==> config.mk <==
export PLATFORM = asap7
export DESIGN_NAME = writeback_arbiter
export DESIGN_NICKNAME = d
export VERILOG_FILES = /design/src/rtl/wb_pkg.sv /design/src/rtl/wb_fifo.sv /design/src/rtl/writeback_arbiter.sv
export SDC_FILE = /design/constraint.sdc
export NUM_CORES = 1
export LEC_CHECK = 0
export BUFFER_PORTS_ARGS = -buffer_cell BUFx2_ASAP7_75t_R
export CORE_MARGIN = 1.2
export CORE_UTILIZATION = 30
export CORNER = BC
export CTS_CLUSTER_DIAMETER = 20
export DETAILED_ROUTE_END_ITERATION = 6
export SYNTH_ARGS = -nofsm -noshare
export SYNTH_HDL_FRONTEND = slang
export SYNTH_SLANG_ARGS = --single-unit
export TNS_END_PERCENT = 5
==> constraint.sdc <==
# times in ps, capacitances in fF
create_clock -name WrClk -period 440 [get_ports WrClk]
set_input_delay 88 -clock WrClk [delete_from_list [all_inputs] [get_ports WrClk]]
set_output_delay 88 -clock WrClk [all_outputs]
set_load 0.5 [all_outputs]
==> src/rtl/wb_pkg.sv <==
// rtl/wb_pkg.sv - shared types and default sizing for the writeback arbiter
package wb_pkg;

    typedef logic [4:0]  reg_idx_t;
    typedef logic [31:0] word_t;

    typedef struct packed {
        reg_idx_t rd;
        word_t    data;
    } wb_entry_t;

    localparam int WB_DEPTH_DEFAULT        = 4;
    localparam int WB_STARVE_LIMIT_DEFAULT = 7;

endpackage

==> src/rtl/wb_fifo.sv <==
// rtl/wb_fifo.sv - mem-result queue with per-entry rd view for hazard matching
module wb_fifo
    import wb_pkg::*;
#(
    parameter int DEPTH = WB_DEPTH_DEFAULT,
    localparam int AW   = $clog2(DEPTH)
) (
    input  logic                  clk,
    input  logic                  rst_n,
    input  logic                  push,
    input  wb_entry_t             push_entry,
    input  logic                  pop,
    output wb_entry_t             head,
    output logic                  full,
    output logic                  empty,
    output logic [AW:0]           count,
    output reg_idx_t [DEPTH-1:0]  rd_view,
    output logic [DEPTH-1:0]      valid_view
);

    localparam logic [AW:0] DEPTH_C = (AW+1)'(DEPTH);

    wb_entry_t         store [DEPTH];
    logic [AW-1:0]     wr_ptr;
    logic [AW-1:0]     rd_ptr;
    logic [DEPTH-1:0]  vld;
    logic              do_push;
    logic              do_pop;

    assign full       = (count == DEPTH_C);
    assign empty      = (count == '0);
    assign head       = store[rd_ptr];
    assign valid_view = vld;
    // a full queue refuses a push even if it pops in the same cycle
    assign do_push    = push && !full;
    assign do_pop     = pop && !empty;

    // pointers, occupancy and per-slot valid bits; pointers wrap naturally
    always_ff @(posedge clk or negedge rst_n) begin
        if (!rst_n) begin
            wr_ptr <= '0;
            rd_ptr <= '0;
            count  <= '0;
            vld    <= '0;
        end else begin
            if (do_push) begin
                wr_ptr      <= wr_ptr + 1'b1;
                vld[wr_ptr] <= 1'b1;
            end
            if (do_pop) begin
                rd_ptr      <= rd_ptr + 1'b1;
                vld[rd_ptr] <= 1'b0;
            end
            case ({do_push, do_pop})
                2'b10:   count <= count + 1'b1;
                2'b01:   count <= count - 1'b1;
                default: count <= count;
            endcase
        end
    end

    // entry storage; contents are only meaningful where vld is set
    always_ff @(posedge clk) begin
        if (do_push) begin
            store[wr_ptr] <= push_entry;
        end
    end

    // expose each slot's destination register for hazard comparison
    always_comb begin
        for (int i = 0; i < DEPTH; i++) begin
            rd_view[i] = store[i].rd;
        end
    end

endmodule

==> src/rtl/writeback_arbiter.sv <==
// rtl/writeback_arbiter.sv - ALU/mem writeback arbiter with starvation guard; optional WB_HAZARD_EN hazard outputs
module writeback_arbiter
    import wb_pkg::*;
#(
    parameter int DEPTH        = WB_DEPTH_DEFAULT,
    parameter int STARVE_LIMIT = WB_STARVE_LIMIT_DEFAULT
) (
    input  logic        WrClk,
    input  logic        rst_n,
    input  logic        alu_valid,
    input  logic [4:0]  alu_rd,
    input  logic [31:0] alu_data,
    output logic        alu_stall,
    input  logic        mem_valid,
    input  logic [4:0]  mem_rd,
    input  logic [31:0] mem_data,
    output logic        mem_ready,
    output logic [4:0]  Rw,
    output logic        RegWr,
    output logic [31:0] busW,
    input  logic [4:0]  Ra,
    input  logic [4:0]  Rb,
    output logic        hazA,
    output logic        hazB
);

    localparam int          AW      = $clog2(DEPTH);
    localparam int          SW      = $clog2(STARVE_LIMIT + 2);
    localparam logic [SW-1:0] LIM   = SW'(STARVE_LIMIT);
    localparam logic [AW:0] DEPTH_C = (AW+1)'(DEPTH);

    wb_entry_t             head;
    logic                  full;
    logic                  empty;
    logic [AW:0]           count;
    reg_idx_t [DEPTH-1:0]  rd_view;
    logic [DEPTH-1:0]      valid_view;
    logic                  push;
    logic                  pop;
    logic                  alu_win;
    logic                  force_head;
    logic                  wr_en;
    reg_idx_t              wr_rd;
    word_t                 wr_data;
    logic [SW-1:0]         starve_cnt;
    logic                  unused_fifo;

    wb_fifo #(.DEPTH(DEPTH)) u_fifo (
        .clk        (WrClk),
        .rst_n      (rst_n),
        .push       (push),
        .push_entry ({mem_rd, mem_data}),
        .pop        (pop),
        .head       (head),
        .full       (full),
        .empty      (empty),
        .count      (count),
        .rd_view    (rd_view),
        .valid_view (valid_view)
    );

    assign unused_fifo = full;
    assign mem_ready   = (count < DEPTH_C);
    // rd==0 results complete the handshake but never occupy a slot
    assign push        = mem_valid && mem_ready && (mem_rd != 5'd0);
    assign force_head  = (starve_cnt == LIM) && !empty;
    assign alu_stall   = alu_valid && force_head;

    // pick this edge's winner: forced head, then ALU, then queue head
    always_comb begin
        pop     = 1'b0;
        alu_win = 1'b0;
        wr_en   = 1'b0;
        wr_rd   = head.rd;
        wr_data = head.data;
        if (force_head) begin
            pop   = 1'b1;
            wr_en = 1'b1;
        end else if (alu_valid) begin
            alu_win = 1'b1;
            wr_rd   = alu_rd;
            wr_data = alu_data;
            wr_en   = (alu_rd != 5'd0);
        end else if (!empty) begin
            pop   = 1'b1;
            wr_en = 1'b1;
        end
    end

    // count consecutive ALU wins over a waiting queue, saturating at the limit
    always_ff @(posedge WrClk or negedge rst_n) begin
        if (!rst_n) begin
            starve_cnt <= '0;
        end else if (pop || empty) begin
            starve_cnt <= '0;
        end else if (alu_win && (starve_cnt != LIM)) begin
            starve_cnt <= starve_cnt + 1'b1;
        end
    end

    // registered register-file write port; index/data hold while idle
    always_ff @(posedge WrClk or negedge rst_n) begin
        if (!rst_n) begin
            RegWr <= 1'b0;
            Rw    <= '0;
            busW  <= '0;
        end else begin
            RegWr <= wr_en;
            if (wr_en) begin
                Rw   <= wr_rd;
                busW <= wr_data;
            end
        end
    end

`ifdef WB_HAZARD_EN
    // a read index is hazardous if any queued entry or the in-flight write targets it
    always_comb begin
        hazA = 1'b0;
        hazB = 1'b0;
        for (int i = 0; i < DEPTH; i++) begin
            if (valid_view[i] && (rd_view[i] == Ra)) hazA = 1'b1;
            if (valid_view[i] && (rd_view[i] == Rb)) hazB = 1'b1;
        end
        if (RegWr && (Rw == Ra)) hazA = 1'b1;
        if (RegWr && (Rw == Rb)) hazB = 1'b1;
        if (Ra == 5'd0) hazA = 1'b0;
        if (Rb == 5'd0) hazB = 1'b0;
    end
`else
    logic unused_haz;
    assign unused_haz = ^{Ra, Rb, rd_view, valid_view};
    assign hazA       = 1'b0;
    assign hazB       = 1'b0;
`endif

endmodule

==> results of run 1 <==
## state kept, by name (all words and copies together), names as in the netlist
name,cells
RegWr,1
Rw,5
busW,32
starve_cnt,4
u_fifo.count,3
u_fifo.rd_ptr,2
u_fifo.store,148
u_fifo.wr_ptr,2
## per-layer routing
layer  global-route usage  part of all wire
M2                  0.135              0.43
M3                  0.112              0.46
M4                 0.0268             0.076
M5                 0.0211             0.037
M6                      0                 0
M7                      0                 0
## power groups by stage
stage	clock network, mW	registers, mW	logic, mW
finish	0.577	1.57	1.51
global route	0.609	1.59	1.59
floorplan	0	1.55	1.37
detailed placement	0	1.60	1.51
CTS	0.589	1.57	1.52
global placement	0	1.59	1.50
## worst min-delay path by stage
stage                                      from                             to  slack (ps)  cells past startpoint
floorplan           u_fifo.count[0]$_DFFE_PN0P_    u_fifo.count[2]$_DFFE_PN0P_          41                      1
global placement    u_fifo.count[0]$_DFFE_PN0P_    u_fifo.count[2]$_DFFE_PN0P_          44                      1
detailed placement  u_fifo.count[0]$_DFFE_PN0P_    u_fifo.count[2]$_DFFE_PN0P_          44                      1
CTS                                mem_data[19]  u_fifo.store[0][19]$_DFFE_PP_          32                      2
global route                       mem_data[13]  u_fifo.store[3][13]$_DFFE_PP_          27                      2
finish                             mem_data[13]  u_fifo.store[3][13]$_DFFE_PP_          35                      2
## cell usage after synthesis
cell and number:
DFFHQNx1 148, NOR2x1 148, INVx1 119, NAND2x1 115
AO21x1 87, OA21x2 80, OA211x2 74, AO21x2 60
DFFASRHQNx1 49, OR3x1 39, BUFx2 34, BUFx3 23
BUFx12f 9, BUFx6f 8, AND3x1 6, XNOR2x2 6
OAI21x1 4, AND2x2 2, AND3x2 2, OR5x1 2
XOR2x2 2, AND4x1 1, BUFx4f 1, NAND3x1 1
NOR3x1 1, OA31x2 1, OR2x2 1, OR4x1 1
TIEHIx1 1, TIELOx1 1
## cells by family after synthesis
kind of cell,count (synthesis),share of synthesized area
AND/OR/NAND/NOR,319,0.207
buffers and inverters,194,0.0982
AO/OA/AOI/OAI,306,0.230
XOR/XNOR,8,0.00945
flip-flops,197,0.454
other,2,0.000644
## cell usage in the layout, fill, tap and decap left out
cell           n
AND2x2         2
AND3x1         5
AND3x2         3
AND4x1         1
AO21x1        87
AO21x2        60
BUFx10        16
BUFx12         3
BUFx2        118
BUFx24         1
BUFx3         12
BUFx4          1
BUFx4f         2
BUFx6f        10
DFFASRHQNx1   49
DFFHQNx1     148
INVx1        119
INVx3          3
INVx4          3
INVx5          1
INVx6          1
NAND2x1      115
NAND3x1        1
NOR2x1       148
NOR3x1         1
OA211x2       74
OA21x2        80
OA31x2         1
OAI21x1        4
OR2x2          1
OR3x1         39
OR4x1          1
OR5x1          2
TIEHIx1       49
TIELOx1        2
XNOR2x2        6
XOR2x2         2
## final cells by class
class	instances	area (µm²)	share of cell area
Inverter	119	5.21	0.0345
Clock buffer	24	4.81	0.0319
Tap cell	156	4.55	0.0301
Sequential cell	197	61.7	0.409
Clock inverter	8	0.700	0.00464
Tie cell	51	2.23	0.0148
Multi-Input combinational cell	633	60.7	0.402
Timing Repair Buffer	139	11.0	0.0731
## metrics by stage
step | hold slack [ps] | power, mW
detailed placement | 44.1 | 3.11
floorplan | 41.0 | 2.93
global route | 27.5 | 3.80
CTS | 31.5 | 3.68
global placement | 43.7 | 3.10
finish | 34.5 | 3.66
## critical path, stage by stage, from the launching register on
cell and delay [ps]:
DFFASRHQNx1 40, BUFx3 33, INVx1 87, OA211x2 68, OR3x1 23, OA21x2 14
OA21x2 16
==> reports/qor.txt, run 1 <==
clk slew on worst S/H paths -> 15 ps
CTS resizes -> 0
Core Util, Final -> 0.338
CP Data Required Time -> 501 ps
share of layout cells above drive strength 1 -> 0.342
fmax -> 3.32 GHz
CTS root buf -> BUFx4
vias per cell -> 6.50
Peak VDD IR -> 0.00770 V
global route overflow -> 0
RR Endpoint -> busW[16]$_DFFE_PN0P_
area grow syn2layout -> 11.1%
power per cell area -> 24,200 mW/mm²
Worst Skew -> 5.94 ps
total CTS buffers -> 17
Placed Instances -> 1,295
post-synth top area share -> 0.318
first-pass GRT wire length -> 4190 µm
largest net degree at the start of global routing -> 50
H-tree Lvls -> 4
CTS sink cnt -> 197
vias in the first global route -> 7,770
clock power share -> 0.158
WL M2 -> 1170 µm
RSZ-0062 raised after global routing -> no
max cap viols -> 0
Synth area leaders -> DFFHQNx1 32%, DFFASRHQNx1 14%, NOR2x1 9.5%
Yosys warning total -> 1
Final setup viols -> 0
Internal -> 2.51 mW
final wirelength -> 2720 µm
Leakage -> 85.4 nW
Worst Tran Pin Value -> 199 ps
min cycle time layout -> 301 ps
WL/cell -> 2.05 µm
R2R cell count -> 6
number of post-CTS setup repair buffers -> 0
Final GP Congestion -> 0.504
relative slew slack -> 0.380
Ports -> 130
DP Area -> 145 µm²
number of diodes -> 0
logic gate share of total power -> 0.413
M4 WL post-DR -> 206 µm
Die ar. -> 561 µm²
Switch Pwr -> 1.14 mW
# hold bufs at CTS -> 0
post-route ant nets -> 0
DR DRC count -> 0
Post-DP HPWL -> 1770 µm
Sw Ratio -> 0.313
status -> complete, no violations
Final Hold Viols -> 0
Critical Path Source -> u_fifo.rd_ptr[1]$_DFFE_PN0P_
First DRT Iteration DRCs -> 235
Initial Utilization -> 0.304
Netlist cell types -> 30
Slew Viols, Final -> 0
worst setup path endpoint -> busW[16]$_DFFE_PN0P_
die width -> 23.7 µm
Final nets -> 1,246
TritonCTS clock tree -> done
crit path kind -> flip-flop to flip-flop
via count -> 8,624
core box area -> 447 µm²
Cells after Synth -> 1,026
setup TNS -> 0 ps
Worst R2R Start -> u_fifo.rd_ptr[1]$_DFFE_PN0P_
Mapped Area -> 136 µm²
sequential element share of the synthesized area -> 0.454
crit start category -> flip-flop
hold crit path type -> primary input to flip-flop
Design Area, Final -> 151 µm²
flop-to-flop setup slack -> 139 ps
crit-path max FO -> 38
Clock Latency Late Sink -> 69 ps
final period utilization -> 0.685
pre-CTS setup slack -> 109 ps
number of fill cells in the layout -> 2,086
Critical Path Sink Type -> flip-flop
Clock Path Buffers -> 2
Seq pwr share -> 0.429
Crit path arrival time -> 362 ps
Non-Filler Instances -> 1,327
cell taking the most area after synthesis -> DFFHQNx1
die height -> 23.7 µm
#FFs+latches synth -> 197
Total GRT Usage -> 0.0598
FP Rows -> 78
final worst setup slack -> 139 ps
Port Buf Inserts -> 117
M3 Wirelength -> 1240 µm
Syn Area/Cell -> 0.132 µm²
first-pass iteration count of the detailed router -> 4
Note: power is estimated with default switching activity, not from simulation.
==> inputs of run 2 (changes only) <==
Clock period 440 ps to 305 ps, I/O delays scaled along.
==> run 2 against run 1 <==
Flip-flop and latch count unchanged. Clock power increased by 52%. Combinational power increased by 46%. Utilization increased by 0.63 points. Register-to-register slack got worse by 86 ps. Clock skew decreased by 0.55 ps. Cell count increased by 1.2%. Routed wire length increased by 2.0%. Critical endpoint is now alu_stall. Largest cell class unchanged.
==> reports/qor.txt, run 2 (synthesized netlist as in run 1, its figures left out) <==
status -> complete, no violations (unchanged)
via count -> 8,708 (was 8,624)
vias in the first global route -> 7,964 (was 7,770)
total CTS buffers -> 17 (unchanged)
pre-CTS setup slack -> 51.7 ps (was 109 ps)
crit-path cells -> AND3x1 > NOR3x1 > BUFx2 (was BUFx3 > INVx1 > OA211x2 > OR3x1 > OA21x2 > OA21x2)
Post-DP HPWL -> 1840 µm (was 1770 µm)
CTS sink cnt -> 197 (unchanged)
first-pass GRT wire length -> 4250 µm (was 4190 µm)
Final nets -> 1,262 (was 1,246)
CTS root buf -> BUFx4 (unchanged)
DR DRC count -> 0 (unchanged)
Top Registers -> u_fifo.store: 148 flops, busW: 32 flops, Rw: 5 flops (unchanged)
Seq pwr share -> 0.422 (was 0.429)
Peak VDD IR -> 0.00750 V (was 0.00770 V)
Worst Skew -> 5.39 ps (was 5.94 ps)
Die ar. -> 561 µm² (unchanged)
first-pass iteration count of the detailed router -> 4 (unchanged)
post-route ant nets -> 0 (unchanged)
hold crit path type -> primary input to flip-flop (unchanged)
Leakage -> 87.9 nW (was 85.4 nW)
commonest cells after routing, fill and taps aside -> 148 x NOR2x1, 148 x DFFHQNx1, 119 x INVx1 (unchanged)
Ports -> 130 (unchanged)
most flop-heavy register -> u_fifo.store (unchanged)
vias per cell -> 6.48 (was 6.50)
Crit path arrival time -> 211 ps (was 362 ps)
Total GRT Usage -> 0.0612 (was 0.0598)
M3 Wirelength -> 1280 µm (was 1240 µm)
TritonCTS clock tree -> done (unchanged)
final worst setup slack -> 33.5 ps (was 139 ps)
crit start category -> flip-flop (unchanged)
Pwr Total -> 5.32 mW (was 3.66 mW)
clock power share -> 0.165 (was 0.158)
H-tree Lvls -> 4 (unchanged)
fmax -> 3.68 GHz
Final GP Congestion -> 0.527 (was 0.504)
power per cell area -> 34,600 mW/mm² (was 24,200 mW/mm²)
final wirelength -> 2770 µm (was 2720 µm)
number of diodes -> 0 (unchanged)
Port Buf Inserts -> 117 (unchanged)
Initial Utilization -> 0.304 (unchanged)
FP Rows -> 78 (unchanged)
Critical Path Source -> u_fifo.count[2]$_DFFE_PN0P_ (was u_fifo.rd_ptr[1]$_DFFE_PN0P_)
Final Hold Viols -> 0 (unchanged)
Clock Latency Late Sink -> 69 ps (about the same)
final period utilization -> 0.890
die height -> 23.7 µm (unchanged)
Worst R2R Start -> starve_cnt[0]$_DFF_PN0_ (was u_fifo.rd_ptr[1]$_DFFE_PN0P_)
First DRT Iteration DRCs -> 206 (was 235)
max cap viols -> 0 (unchanged)
largest net degree at the start of global routing -> 46 (was 50)
WL/cell -> 2.06 µm (was 2.05 µm)
Clock Path Buffers -> 2 (unchanged)
CTS resizes -> 0 (unchanged)
WL M2 -> 1180 µm (was 1170 µm)
setup TNS -> 0 ps (unchanged)
die width -> 23.7 µm (unchanged)
minimum hold slack -> 7.28 ps (was 34.5 ps)
clk slew on worst S/H paths -> 14 ps (was 15 ps)
CP Data Required Time -> 244 ps (was 501 ps)
Sw Ratio -> 0.315 (was 0.313)
crit path kind -> flip-flop to output port (was flip-flop to flip-flop)
crit-path max FO -> 9 (was 38)
max reg flops -> 148 (unchanged)
number of post-CTS setup repair buffers -> 0 (unchanged)
min cycle time layout -> 272 ps
share of layout cells above drive strength 1 -> 0.350 (was 0.342)
core box area -> 447 µm² (unchanged)
Slew Viols, Final -> 0 (unchanged)
crit-path max cell delay -> 54 ps (was 87 ps)
# hold bufs at CTS -> 0 (unchanged)
M4 WL post-DR -> 209 µm (was 206 µm)
DP Area -> 147 µm² (was 145 µm²)
Design Area, Final -> 154 µm² (was 151 µm²)
Final setup viols -> 0 (unchanged)
Switch Pwr -> 1.67 mW (was 1.14 mW)
logic gate share of total power -> 0.414 (was 0.413)
Worst Tran Pin Value -> 130 ps (was 199 ps)
relative slew slack -> 0.593 (was 0.380)
hold path start -> mem_data[12] (was mem_data[13])
Critical Path Sink Type -> output port (was flip-flop)
area grow syn2layout -> 13.2% (was 11.1%)
CP max-delay cell -> DFFASRHQNx1 (was INVx1)
global route overflow -> 0 (unchanged)
RSZ-0062 raised after global routing -> no (unchanged)
Internal -> 3.64 mW (was 2.51 mW)
==> run 2: final timing paths <==
kind | endpoint | slack [ps] | cells past startpoint
setup reg to reg | busW[10]$_DFFE_PN0P_ | 53 | 6
max in group asynchronous | busW[17]$_DFFE_PN0P_ | 226 | 2
hold reg to reg | u_fifo.count[2]$_DFFE_PN0P_ | 43 | 1
min in group asynchronous | starve_cnt[1]$_DFF_PN0_ | 13 | 1
hold / removal | u_fifo.store[0][12]$_DFFE_PP_ | 7 | 2
setup / recovery | alu_stall | 33 | 3
==> run 2: critical path, delay by kind of cell, from the launching register on <==
kind,cells,cell delay [ps]
buffers and inverters,1,17
DFF,1,54
and+or+nand+nor,2,70
==> run 2: through the flow <==
stage | std cells | util
2_1_floorplan | 1075 | -
3_3_place_gp | 1310 | 0.329
3_5_place_dp | 1310 | 0.329
4_1_cts | 1342 | 0.344
5_1_grt | 1343 | 0.344
6_report | 1343 | 0.344
==> run 2: power by group through the flow <==
stage / logic, mW / clock network, mW / registers [mW]
CTS: 2.21 / 0.896 / 2.25
floorplan: 1.98 / 0 / 2.24
global route: 2.32 / 0.926 / 2.27
detailed placement: 2.20 / 0 / 2.28
finish: 2.20 / 0.876 / 2.24
global placement: 2.19 / 0 / 2.28
==> run 2: final cells by class <==
| type | instances | area, µm² |
|---|---|---|
| multi-input cells | 633 | 60.7 |
| flip-flops and latches | 197 | 61.7 |
| clock inverters | 9 | 1.52 |
| fillers | 2087 | 293 |
| clock buffers | 23 | 4.94 |
| inverters | 119 | 5.21 |
| well taps | 156 | 4.55 |
| repair buffers | 155 | 12.9 |
| tie cells | 51 | 2.23 |
==> run 2: per-layer routing <==
metal | up-vias | GRT usage | share of wire
M2 | 4705 | 0.138 | 0.42
M3 | 341 | 0.116 | 0.46
M7 | - | 0 | 0
M5 | 0 | 0.0251 | 0.040
M4 | 84 | 0.0219 | 0.075
M1 | 3578 | - | -
M6 | 0 | 0 | 0
